<file path="config.mk">
export PLATFORM = ihp-sg13g2
export DESIGN_NAME = int_div_iterative
export DESIGN_NICKNAME = d
export VERILOG_FILES = /design/src/rtl/int_div_pkg.sv /design/src/rtl/int_div_iterative_ctrl.sv /design/src/rtl/int_div_iterative.sv
export SDC_FILE = /design/constraint.sdc
export NUM_CORES = 1
export LEC_CHECK = 0
export CORE_MARGIN = 17
export CORE_UTILIZATION = 40
export DETAILED_ROUTE_END_ITERATION = 8
export DONT_BUFFER_PORTS = 1
export GPL_TIMING_DRIVEN = 0
export HOLD_SLACK_MARGIN = 0.08
export SYNTH_ARGS = -nofsm -noshare
export SYNTH_HDL_FRONTEND = slang
export SYNTH_HIERARCHICAL = 1
export SYNTH_SLANG_ARGS = --single-unit
export TNS_END_PERCENT = 100
</file>
<file path="constraint.sdc">
create_clock -name clk -period 2.48 [get_ports clk]
set_input_delay 0.372 -clock clk [delete_from_list [all_inputs] [get_ports clk]]
set_output_delay 0.372 -clock clk [all_outputs]
set_load 0.005 [all_outputs]
</file>
<file path="src/rtl/int_div_pkg.sv">
// rtl/int_div_pkg.sv - shared state, mux-select and message-layout definitions for the iterative divider
package int_div_pkg;

    typedef enum logic [1:0] {
        ST_IDLE = 2'd0,
        ST_CALC = 2'd1,
        ST_FIX  = 2'd2,
        ST_DONE = 2'd3
    } state_e;

    // Datapath register update selects for rem/quo/divisor
    typedef enum logic [1:0] {
        DP_HOLD = 2'd0,
        DP_LOAD = 2'd1,
        DP_STEP = 2'd2
    } dp_sel_e;

    function automatic int req_sign_pos(input int nbits);
        return 2 * nbits;
    endfunction

    function automatic int req_dividend_lsb(input int nbits);
        return nbits;
    endfunction

    function automatic int req_divisor_lsb(input int nbits);
        return (nbits > 0) ? 0 : 0;
    endfunction

    function automatic int resp_rem_lsb(input int nbits);
        return nbits;
    endfunction

endpackage

</file>
<file path="src/rtl/int_div_iterative_ctrl.sv">
// rtl/int_div_iterative_ctrl.sv - divider control FSM: bit counter, val/rdy handshakes, datapath selects
module int_div_iterative_ctrl
    import int_div_pkg::*;
#(
    parameter int nbits = 32
) (
    input  logic       clk,
    input  logic       reset,
    input  logic       req_val,
    output logic       req_rdy,
    output logic       resp_val,
    input  logic       resp_rdy,
    output logic [1:0] dp_sel,
    output logic       resp_en
);

    localparam int CW = $clog2(nbits) + 1;

    state_e        state_q, state_d;
    logic [CW-1:0] cnt_q, cnt_d;
    logic          req_rdy_q, req_rdy_d;
    logic          resp_val_q, resp_val_d;

    always_comb begin
        state_d = state_q;
        cnt_d   = cnt_q;
        dp_sel  = DP_HOLD;
        resp_en = 1'b0;
        case (state_q)
            ST_IDLE: begin
                if (req_val && req_rdy_q) begin
                    state_d = ST_CALC;
                    cnt_d   = '0;
                    dp_sel  = DP_LOAD;
                end
            end
            ST_CALC: begin
                dp_sel = DP_STEP;
                cnt_d  = cnt_q + CW'(1);
                if (cnt_q == CW'(nbits - 1)) begin
                    state_d = ST_FIX;
                    cnt_d   = '0;
                end
            end
            ST_FIX: begin
                resp_en = 1'b1;
                state_d = ST_DONE;
            end
            ST_DONE: begin
                if (resp_rdy) begin
                    state_d = ST_IDLE;
                end
            end
            default: state_d = ST_IDLE;
        endcase
        // Handshake outputs are registered copies of the next-state decode
        req_rdy_d  = (state_d == ST_IDLE);
        resp_val_d = (state_d == ST_DONE);
    end

    always_ff @(posedge clk) begin
        if (reset) begin
            state_q    <= ST_IDLE;
            cnt_q      <= '0;
            req_rdy_q  <= 1'b1;
            resp_val_q <= 1'b0;
        end else begin
            state_q    <= state_d;
            cnt_q      <= cnt_d;
            req_rdy_q  <= req_rdy_d;
            resp_val_q <= resp_val_d;
        end
    end

    assign req_rdy  = req_rdy_q;
    assign resp_val = resp_val_q;

endmodule

</file>
<file path="src/rtl/int_div_iterative.sv">
// rtl/int_div_iterative.sv - iterative restoring divider, one quotient bit per cycle, RISC-V div/rem semantics
module int_div_iterative
    import int_div_pkg::*;
#(
    parameter int nbits = 32
) (
    input  logic             clk,
    input  logic             reset,
    input  logic             req_val,
    output logic             req_rdy,
    input  logic [2*nbits:0] req_msg,
    output logic             resp_val,
    input  logic             resp_rdy,
    output logic [2*nbits-1:0] resp_msg
);

    localparam int SIGN_POS = req_sign_pos(nbits);
    localparam int DVD_LSB  = req_dividend_lsb(nbits);
    localparam int DVS_LSB  = req_divisor_lsb(nbits);
    localparam int REM_LSB  = resp_rem_lsb(nbits);

    logic [1:0]         dp_sel;
    logic               resp_en;

    logic [nbits:0]     rem_q, rem_d;
    logic [nbits-1:0]   quo_q, quo_d;
    logic [nbits-1:0]   dvs_q, dvs_d;
    logic               signed_q, signed_d;
    logic               sa_q, sa_d;
    logic               sb_q, sb_d;
    logic [2*nbits-1:0] resp_msg_q, resp_msg_d;

    logic               signed_in, sa_in, sb_in;
    logic [nbits-1:0]   dividend_in, divisor_in;
    logic [nbits+1:0]   rem_shift, diff;
    logic [nbits-1:0]   rem_lo, rem_fix, quo_fix;

    int_div_iterative_ctrl #(.nbits(nbits)) u_ctrl (
        .clk      (clk),
        .reset    (reset),
        .req_val  (req_val),
        .req_rdy  (req_rdy),
        .resp_val (resp_val),
        .resp_rdy (resp_rdy),
        .dp_sel   (dp_sel),
        .resp_en  (resp_en)
    );

    always_comb begin
        signed_in   = req_msg[SIGN_POS];
        dividend_in = req_msg[DVD_LSB +: nbits];
        divisor_in  = req_msg[DVS_LSB +: nbits];
        sa_in       = signed_in & dividend_in[nbits-1];
        sb_in       = signed_in & divisor_in[nbits-1];

        // rem_q[nbits] is always 0 between steps; the extra top bit of diff is the borrow
        rem_shift = {rem_q, quo_q[nbits-1]};
        diff      = rem_shift - {2'b00, dvs_q};

        rem_d    = rem_q;
        quo_d    = quo_q;
        dvs_d    = dvs_q;
        signed_d = signed_q;
        sa_d     = sa_q;
        sb_d     = sb_q;
        case (dp_sel_e'(dp_sel))
            DP_LOAD: begin
                rem_d    = '0;
                quo_d    = sa_in ? -dividend_in : dividend_in;
                dvs_d    = sb_in ? -divisor_in : divisor_in;
                signed_d = signed_in;
                sa_d     = sa_in;
                sb_d     = sb_in;
            end
            DP_STEP: begin
                if (!diff[nbits+1]) begin
                    rem_d = diff[nbits:0];
                    quo_d = {quo_q[nbits-2:0], 1'b1};
                end else begin
                    rem_d = rem_shift[nbits:0];
                    quo_d = {quo_q[nbits-2:0], 1'b0};
                end
            end
            default: ;
        endcase

        // With a zero divisor every trial subtract succeeds, so the remainder path
        // already reproduces the original dividend after the sign fixup.
        rem_lo  = rem_q[nbits-1:0];
        rem_fix = (signed_q && sa_q) ? -rem_lo : rem_lo;
        if (dvs_q == '0) begin
            quo_fix = '1;
        end else if (signed_q && (sa_q ^ sb_q)) begin
            quo_fix = -quo_q;
        end else begin
            quo_fix = quo_q;
        end

        resp_msg_d = resp_msg_q;
        if (resp_en) begin
            resp_msg_d[REM_LSB +: nbits] = rem_fix;
            resp_msg_d[0 +: nbits]       = quo_fix;
        end
    end

    always_ff @(posedge clk) begin
        if (reset) begin
            rem_q      <= '0;
            quo_q      <= '0;
            dvs_q      <= '0;
            signed_q   <= 1'b0;
            sa_q       <= 1'b0;
            sb_q       <= 1'b0;
            resp_msg_q <= '0;
        end else begin
            rem_q      <= rem_d;
            quo_q      <= quo_d;
            dvs_q      <= dvs_d;
            signed_q   <= signed_d;
            sa_q       <= sa_d;
            sb_q       <= sb_d;
            resp_msg_q <= resp_msg_d;
        end
    end

    assign resp_msg = resp_msg_q;

endmodule

</file>
==> results of run 1 <==
==> cell usage after synthesis (all sizes together) <==
library cell,instances
a21oi,145
o21ai,161
nor2,191
nand4,11
and3,6
or2,9
and4,2
nor4,28
a221oi,9
nor2b,50
tiehi,2
xnor2,138
a21o,8
inv,55
xor2,47
nand3b,6
nand2,181
nor3,53
nand2b,44
nand3,17
a22oi,35
buf,139
and2,22
dfrbpq,174
or4,8
mux2,1
or3,5
==> power by group through the flow <==
stage / registers, mW / logic [mW] / clock network, mW
finish: 4.29 / 5.89 / 2.91
CTS: 4.24 / 4.76 / 2.93
floorplan: 4.20 / 3.14 / 0
detailed placement: 4.23 / 4.00 / 0
global route: 4.30 / 6.34 / 3.06
global placement: 4.22 / 3.84 / 0
==> worst min path at each step <==
stage,from,endpoint,slack (ns),depth (start not counted)
after global routing,req_msg[60],quo_q[28]$_SDFFE_PP0P_,0.09,2
after CTS,req_msg[0],dvs_q[0]$_SDFFE_PP0P_,0.09,2
after global placement,u_ctrl/cnt_q[5]$_SDFFE_PP0P_,u_ctrl/cnt_q[5]$_SDFFE_PP0P_,0.27,2
after floorplan,u_ctrl/cnt_q[5]$_SDFFE_PP0P_,u_ctrl/cnt_q[5]$_SDFFE_PP0P_,0.26,2
after detailed placement,u_ctrl/cnt_q[5]$_SDFFE_PP0P_,u_ctrl/cnt_q[5]$_SDFFE_PP0P_,0.28,2
final,req_msg[0],dvs_q[0]$_SDFFE_PP0P_,0.11,2
==> placed cells by master (no fill, tap or decap), types with 11 or more instances in the layout <==
cell type	netlist	routed
buf_8	1	46
buf_1	126	271
and2_1	22	21
nand2b_1	42	41
nor2b_1	50	43
buf_2	10	16
o21ai_1	161	161
nor4_2	7	12
dfrbpq_1	174	154
dfrbpq_2	0	20
nor3_1	51	44
a21oi_1	145	136
xor2_1	47	47
buf_16	0	20
nand2_1	181	173
tiehi	2	174
nand3_1	17	17
inv_1	54	67
nor4_1	21	16
xnor2_1	138	138
nor2_2	0	26
nor2_1	191	165
nand4_1	11	11
a22oi_1	35	35
==> cell families after synthesis <==
family / count (synthesis) / share of synthesized area (%)
XOR/XNOR: 185 / 12.6
flip-flops: 174 / 39.9
buffers and inverters: 194 / 6.38
multiplexers: 1 / 0.0850
AO/OA/AOI/OAI: 358 / 15.9
AND/OR/NAND/NOR: 633 / 25.1
other: 2 / 0.0680
==> state kept, by name (all words and copies together) (netlist names) <==
| register | cells |
|---|---|
| sb_q | 1 |
| u_ctrl/resp_val | 1 |
| quo_q | 32 |
| signed_q | 1 |
| u_ctrl/req_rdy | 1 |
| u_ctrl/state_q | 2 |
| dvs_q | 32 |
| u_ctrl/cnt_q | 6 |
| sa_q | 1 |
| rem_q | 33 |
| resp_msg | 64 |
==> final cells by class <==
class	instances	area, um^2
tie cells	174	1260
plain buffers	110	865
multi-input cells	1177	11800
flip-flops and latches	174	8560
clock buffers	49	1500
fillers	3104	26100
inverters	55	307
clock inverters	14	76.2
repair buffers	200	1820
==> layer usage <==
metal   up-vias  global-route usage, %
Metal5        -                      0
Metal1     5903                      -
Metal2     5184                   24.5
Metal4        2                   1.08
Metal3      419                   15.8
==> what timing repair did <==
| action | in CTS | in global routing |
|---|---|---|
| setup buffers | 107 | 58 |
| hold buffers | 1 | 0 |
| resized for setup | 61 | 80 |
| setup endpoints to repair | 45 | 52 |
| hold endpoints to repair | 7 | 0 |
| pin swaps | 31 | 86 |
==> worst register-to-register path, delay by kind of cell (launching register included) <==
family | cells | stage delay (ns)
buffers and inverters | 6 | 0.59
AND/OR/NAND/NOR | 7 | 0.78
AO/OA/AOI/OAI | 4 | 0.78
flip-flops | 1 | 0.20
XOR/XNOR | 1 | 0.14
==> metrics by stage <==
stage | TNS (ns) | setup slack, ns
2_1_floorplan | 0 | 0.0773
3_3_place_gp | -13.70 | -0.609
3_5_place_dp | -22.43 | -0.708
4_1_cts | -0.101 | -0.0356
5_1_grt | -6.12 | -0.240
6_report | -2.31 | -0.132
==> run metrics, run 1 <==
max-fanout violation count=1; Sw Pwr=4.11 mW; Tap Cells=0; Slowest-stage cell, CP=a221oi_1; count of input and output buffers=0; Reg2Reg Depth=18; CTS max path bufs=3; clock network fraction of total power=between 20% and 30%; worst flop-to-flop path startpoint=dvs_q[1]$_SDFFE_PP0P_; CP Data Arrival Time=2.86 ns; CP Class=register to register; switching share of total power=31.4%; Cell Chain, Critical Path=nand2b_1 -> a221oi_1 -> nor2_2 -> a221oi_1 -> and2_2 -> o21ai_1 -> and3_1 -> a221oi_1 -> buf_1 -> nor3_2 -> buf_1 -> xor2_1 -> buf_2 -> buf_8 -> buf_16 -> buf_1 -> or4_1 -> nand3_1; Layout area overhead=22.5%; initial antenna violation count=0; vias in the first global route=11088; GRT Resource Usage Total=around 10%; Worst Setup SP=dvs_q[1]$_SDFFE_PP0P_; Synth cell types=35; CTS tree=done; power per cell area=500 mW/mm^2; Avg WL per Cell=about 28 um; sequential power share=approximately 33%; Pre-Repair DR Iteration Count=5; Gate power share=between 40 and 50%; WL Metal4=3.95 mm; placed cell area=0.0231 mm^2; Avg Vias per Cell=5.89; H-tree Lvls=5; Worst Setup EP=rem_q[30]$_SDFFE_PP0P_; Antenna diodes=0; Ports=between 100 and 150; crit path buf inv count=6; CTS clk-pin slew, worst paths=0.03 ns; CP endpoint kind=register; final hold violations=0; sequential share of the synthesized area=39.9%; largest stage delay on the critical path=0.24 ns; Die Ht=roughly 270 um; worst setup margin=-0.132 ns; first-pass GRT wire length=80.4 mm; clock latency on the worst-skew pair=0.38 ns; Worst Hold Class=input pin to register; gr ovfl total=0; largest cells by area after synthesis=dfrbpq_1 (40%), xnor2_1 (9.4%), o21ai_1 (6.8%), nor2_1 (6.5%), a21oi_1 (6.2%); Mapped Cells=1547; element type at the critical path start=register; post-synth top area cell=dfrbpq_1; Final Power=13.1 mW; drc violations=0; TritonCTS Sinks=174; fraction of layout cells with a size suffix above 1=9.47%; Worst R2R Setup Slack=-0.13 ns; DIE WIDTH=265 um; max capacitance violation total=0; Metal3 wire len=23.5 mm; reg2reg end=rem_q[30]$_SDFFE_PP0P_; largest net degree at the start of global routing=17; Synth top area share=39.9%; Crit Path Max Fanout=7; row count=60; crit path time final=2.61 ns; DRT antenna net count=0; FF+latch count, synth=174; DR vias=11508; run status=finished with violations; max frequency=383 MHz; final setup violation count=32; Req. time, crit path=2.73 ns; clock skew=0.00877 ns; Synth Area per Inst=around 14 um^2; worst relative slew slack=86.8%; Finished Cell Area=0.0262 mm^2; number of nets in the layout=between 2000 and 2500; Internal Pwr Total=8.98 mW; final WL=55.1 mm; Core Region=0.0523 mm^2; root buf cell=buf_8; hold slack=0.111 ns; crit share post-route=105%; Num CTS Buffers=49; unrepaired setup endpoints after global routing=true; Slew @ Worst Pin=~0.33 ns; synthesized area=0.0214 mm^2; Final Max Slew Viols=0; Die Area=0.0702 mm^2; VDD IR max=approximately 0.012 V; Crit path depth=18; LEAKAGE=1750 nW; WL Metal2=27.6 mm; final core occ=50.1%; fin cells=1953; RePlAce Congestion=approximately 0.55; Cells after DPL=1792; Initial Utilization=40.9%; dpl hpwl=42.0 mm; Synth warnings=4; CP delay by family, top=simple AND/OR/NAND/NOR gates; Iter 0 DRT Violations=566; top routing layer in use=Metal5; failing checks=fanout limit, setup timing
Note: power is estimated with default switching activity, not from simulation.
==> inputs of run 2 (changes only) <==
Settings changed: SETUP_SLACK_MARGIN set to 0.1.
==> run metrics, run 2 (synthesized netlist as in run 1, its figures left out) <==
Finished Cell Area=0.0264 mm^2 (was 0.0262 mm^2); vias in the first global route=11395 (was 11088); fill count=3075 (was 3104); commonest non-fill, non-tap cell in the layout=buf_1 (unchanged); max frequency=369 MHz (was 383 MHz); Worst Setup SP=rem_q[16]$_SDFFE_PP0P_ (was dvs_q[1]$_SDFFE_PP0P_); Tap Cells=0 (unchanged); power per cell area=527 mW/mm^2 (was 500 mW/mm^2); DR vias=11673 (was 11508); max-fanout violation count=1 (unchanged); CP Data Arrival Time=2.95 ns (was 2.86 ns); first-pass GRT wire length=82.4 mm (was 80.4 mm); CP Class=register to register (unchanged); beginning of the worst hold path=req_msg[63] (was req_msg[0]); run status=finished with violations (unchanged); H-tree Lvls=5 (unchanged); failing checks=fanout limit, setup timing (unchanged); DIE WIDTH=265 um (unchanged); Avg Vias per Cell=5.91 (was 5.89); VDD IR max=0.0128 V (was 0.0116 V); number of nets in the layout=2032 (was 2010); dpl hpwl=42.3 mm (was 42.0 mm); CTS max path bufs=3 (unchanged); DRT antenna net count=0 (unchanged); CP endpoint kind=register (unchanged); Initial Utilization=40.9% (unchanged); Slew @ Worst Pin=0.553 ns (was 0.332 ns); placed cell area=0.0231 mm^2 (about the same); final setup violation count=36 (was 32); worst setup margin=-0.232 ns (was -0.132 ns); crit share post-route=109% (was 105%); fraction of layout cells with a size suffix above 1=9.77% (was 9.47%); Die Ht=265 um (unchanged); Avg WL per Cell=28.4 um (was 28.2 um); Req. time, crit path=2.72 ns (was 2.73 ns); element type at the critical path start=register (unchanged); initial antenna violation count=0 (unchanged); Iter 0 DRT Violations=606 (was 566); final WL=56.1 mm (was 55.1 mm); count of input and output buffers=0 (unchanged); GRT Resource Usage Total=10.3% (was 10.1%); row count=60 (unchanged); Final Max Slew Viols=0 (unchanged); CTS clk-pin slew, worst paths=0.03 ns (about the same); largest stage delay on the critical path=0.17 ns (was 0.24 ns); Pre-Repair DR Iteration Count=5 (unchanged); max reg flops=64 (unchanged); LEAKAGE=1740 nW (was 1750 nW); largest net degree at the start of global routing=17 (unchanged); Num CTS Buffers=49 (unchanged); clock skew=0.0122 ns (was 0.00877 ns); root buf cell=buf_8 (unchanged); CTS tree=done (unchanged); worst flop-to-flop path startpoint=rem_q[16]$_SDFFE_PP0P_ (was dvs_q[1]$_SDFFE_PP0P_); Antenna diodes=0 (unchanged); Layout area overhead=23.5% (was 22.5%); drc violations=0 (unchanged); Core Region=0.0523 mm^2 (unchanged); Most Frequent Cell on Critical Path=buf_1; crit path time final=2.71 ns (was 2.61 ns); final hold violations=0 (unchanged); Worst Hold Class=input pin to register (unchanged); Ports=135 (unchanged); TritonCTS Sinks=174 (unchanged); hold slack=0.126 ns (was 0.111 ns); gr ovfl total=0 (unchanged); RePlAce Congestion=0.555 (was 0.553); Crit Path Max Fanout=3 (was 7); worst relative slew slack=77.9% (was 86.8%); setup TNS=-2.69 ns (was -2.31 ns); Slowest-stage cell, CP=dfrbpq_1 (was a221oi_1); Die Area=0.0702 mm^2 (unchanged); unrepaired setup endpoints after global routing=true (unchanged); commonest non-fill, non-tap cells in the layout=buf_1 (266), dfrbpq_1 (174), tiehi (174) (was buf_1 (271), tiehi (174), nand2_1 (173)); clock latency on the worst-skew pair=0.38 ns (about the same); max capacitance violation total=0 (unchanged)
run 2: report_power, final:
group          total [mW]  internal [mW]  switching, mW
clock                2.92           1.93          0.986
combinational        6.77           3.47           3.30
sequential           4.20           4.12         0.0839
total                13.9           9.51           4.37
run 2: layer usage:
metal / global-route usage, % / vias to the layer above / routed length, um
Metal1: - / 5945 / -
Metal2: 25.5 / 5310 / 28900
Metal3: 16.2 / 412 / 23700
Metal4: 0.471 / 6 / 3440
Metal5: 0.0592 / - / 95
run 2: final timing paths:
kind / to / slack, ns / depth (start not counted)
worst max-delay path: rem_q[22]$_SDFFE_PP0P_ / -0.23 / 31
worst min register to register: u_ctrl/cnt_q[5]$_SDFFE_PP0P_ / 0.28 / 2
worst min-delay path: quo_q[31]$_SDFFE_PP0P_ / 0.13 / 2
worst max register to register: rem_q[22]$_SDFFE_PP0P_ / -0.23 / 31
run 2: what timing repair did:
action | CTS | global route
hold endpoints to repair | 7 | 0
endpoints found under the setup margin | 49 | 49
setup buffers | 94 | 25
resized for setup | 67 | 75
pin swaps | 42 | 29
hold buffers | 1 | 0
run 2: critical path, delay by kind of cell (launching register included):
family | cells | cell delay [ns]
flip-flops | 1 | 0.17
AO/OA/AOI/OAI | 5 | 0.44
buffers and inverters | 19 | 1.38
AND/OR/NAND/NOR | 4 | 0.25
XOR/XNOR | 3 | 0.31
run 2: area by class of cell:
class	count	area, um^2	share of cell area [%]
tie	174	1260	4.79
timing repair buffer	193	1770	6.71
buffer	139	1170	4.44
clock inverter	14	76.2	0.289
clock buffer	49	1500	5.70
inverter	55	305	1.16
sequential	174	8520	32.3
multi-input combinational	1177	11800	44.6
run 2: through the flow:
step | worst slack, ns | utilization [%] | power (mW) | instances
6_report | -0.232 | 50.5 | 13.9 | 1975
3_3_place_gp | -0.637 | 43.3 | 8.07 | 1719
2_1_floorplan | 0.0832 | - | 7.35 | 1719
4_1_cts | 0.0154 | 49.4 | 12.5 | 1950
5_1_grt | -0.374 | 50.5 | 14.5 | 1975
3_5_place_dp | -0.711 | 44.3 | 8.25 | 1792
==> inputs of run 3 (changes only) <==
==> constraint.sdc (replaced) <==
create_clock -name clk -period 2.48 [get_ports clk]
set_input_delay 0.496 -clock clk [delete_from_list [all_inputs] [get_ports clk]]
set_output_delay 0.496 -clock clk [all_outputs]
set_load 0.005 [all_outputs]
==> run metrics, run 3 (synthesized netlist as in run 1, its figures left out) <==
Die Area=0.0702 mm^2 (unchanged); drc violations=0 (unchanged); Ports=135 (unchanged); Pre-Repair DR Iteration Count=5 (unchanged); power per cell area=498 mW/mm^2 (was 527 mW/mm^2); unrepaired setup endpoints after global routing=true (unchanged); Antenna diodes=0 (unchanged); TritonCTS Sinks=174 (unchanged); pre-CTS setup slack=-0.758 ns (was -0.711 ns); Crit Path Max Fanout=4 (was 3); fin cells=2013 (was 1975); final hold violations=0 (unchanged); DIE WIDTH=265 um (unchanged); failing checks=fanout limit, setup timing (unchanged); CTS clk-pin slew, worst paths=0.03 ns (about the same); RePlAce Congestion=0.554 (was 0.555); max-fanout violation count=1 (unchanged); run status=finished with violations (unchanged); setup TNS=-3.81 ns (was -2.69 ns); CP endpoint kind=register (unchanged); Internal Pwr Total=9.09 mW (was 9.51 mW); final core occ=51.0% (was 50.5%); WL Metal2=28.4 mm (was 28.9 mm); number of nets in the layout=2070 (was 2032); Worst Hold Class=input pin to register (unchanged); gr ovfl total=0 (unchanged); clock latency on the worst-skew pair=0.38 ns (about the same); clock skew=0.0120 ns (was 0.0122 ns); DR vias=11839 (was 11673); crit path buf inv count=28 (was 19); cts hold-fix bufs=0 (was 1); fraction of layout cells with a size suffix above 1=9.94% (was 9.77%); row count=60 (unchanged); crit share post-route=114% (was 109%); CP delay by family, top=buffers and inverters (unchanged); WL Metal4=4.01 mm (was 3.44 mm); Die Ht=265 um (unchanged); element type at the critical path start=register (unchanged); Initial Utilization=40.9% (unchanged); dpl hpwl=42.5 mm (was 42.3 mm); largest stage delay on the critical path=0.19 ns (was 0.17 ns); commonest non-fill, non-tap cell in the layout=buf_1 (unchanged); DRT antenna net count=0 (unchanged); Iter 0 DRT Violations=623 (was 606); Metal3 wire len=24.2 mm (was 23.7 mm); Avg WL per Cell=28.1 um (was 28.4 um); CTS tree=done (unchanged); GRT Resource Usage Total=10.5% (was 10.3%); Sw Pwr=4.18 mW (was 4.37 mW); CTS max path bufs=3 (unchanged); commonest non-fill, non-tap cells in the layout=buf_1 (295), dfrbpq_1 (174), tiehi (174) (was buf_1 (266), dfrbpq_1 (174), tiehi (174)); Core Region=0.0523 mm^2 (unchanged); Avg Vias per Cell=5.88 (was 5.91); sequential power share=31.7% (was 30.2%); final WL=56.6 mm (was 56.1 mm); max frequency=354 MHz (was 369 MHz); initial antenna violation count=0 (unchanged); Tap Cells=0 (unchanged); Cells after DPL=1792 (unchanged); max reg flops=64 (unchanged); Num CTS Buffers=49 (unchanged); worst setup margin=-0.345 ns (was -0.232 ns); Slowest-stage cell, CP=dfrbpq_1 (unchanged); first-pass GRT wire length=83.5 mm (was 82.4 mm); H-tree Lvls=5 (unchanged); clock network fraction of total power=21.9% (was 21.0%); largest net degree at the start of global routing=17 (unchanged); hold slack=0.180 ns (was 0.126 ns); Req. time, crit path=2.73 ns (was 2.72 ns); LEAKAGE=1740 nW (about the same); CP Class=register to register (unchanged); Gate power share=46.4% (was 48.7%); Final Max Slew Viols=0 (unchanged); root buf cell=buf_8 (unchanged); count of input and output buffers=0 (unchanged); Slew @ Worst Pin=0.559 ns (was 0.553 ns); max capacitance violation total=0 (unchanged); worst relative slew slack=77.7% (was 77.9%); Most Frequent Cell on Critical Path=buf_1 (unchanged); VDD IR max=0.00950 V (was 0.0128 V); Layout area overhead=24.8% (was 23.5%); vias in the first global route=11558 (was 11395); switching share of total power=31.5% (about the same); crit path time final=2.82 ns (was 2.71 ns); final setup violation count=33 (was 36); CP Data Arrival Time=3.07 ns (was 2.95 ns)
## run 3: changes by cell type in the layout (fill, tap and decap cells not counted), sizes merged
cell / before / now
buf: 380 / 419
dlygate4sd3: 1 / 0
## run 3: timing repair
action / CTS / global route
pin swaps: 52 / 51
setup buffers: 123 / 35
resized for setup: 100 / 51
endpoints found under the setup margin: 55 / 63
## run 3: per-stage QoR
step | area, um^2 | total power [mW]
after floorplan | 22600 | 7.35
after global placement | 22600 | 8.07
after detailed placement | 23100 | 8.25
after CTS | 26200 | 12.6
after global routing | 26600 | 13.9
final | 26600 | 13.3
## run 3: power groups by stage
stage	combinational, mW	sequential, mW	clock (mW)
after CTS	5.45	4.20	2.93
after global routing	6.61	4.21	3.07
final	6.16	4.20	2.91
after detailed placement	4.02	4.23	0
after global placement	3.85	4.22	0
after floorplan	3.14	4.20	0
## run 3: cell type report
type	count	area [um^2]
Clock inverter	14	76.2
Multi-Input combinational cell	1177	11800
Buffer	139	1210
Fill cell	3030	25600
Timing Repair Buffer	231	2000
Tie cell	174	1260
Inverter	55	307
Clock buffer	49	1500
Sequential cell	174	8520
## run 3: worst paths after layout
kind / from / end / slack [ns] / cells past startpoint
worst max-delay path: rem_q[0]$_SDFFE_PP0P_ / rem_q[2]$_SDFFE_PP0P_ / -0.34 / 34
worst min register to register: u_ctrl/cnt_q[5]$_SDFFE_PP0P_ / u_ctrl/cnt_q[5]$_SDFFE_PP0P_ / 0.28 / 2
worst max register to register: rem_q[0]$_SDFFE_PP0P_ / rem_q[2]$_SDFFE_PP0P_ / -0.34 / 34
worst min-delay path: reset / u_ctrl/cnt_q[3]$_SDFFE_PP0P_ / 0.18 / 1
## run 3: metal layers
layer / GRT usage [%] / share of wire (%) / vias up
Metal2: 25.3 / 50 / 5408
Metal4: 1.30 / 7.1 / 4
Metal5: 0 / 0.025 / -
Metal1: - / - / 6006
Metal3: 16.3 / 43 / 421
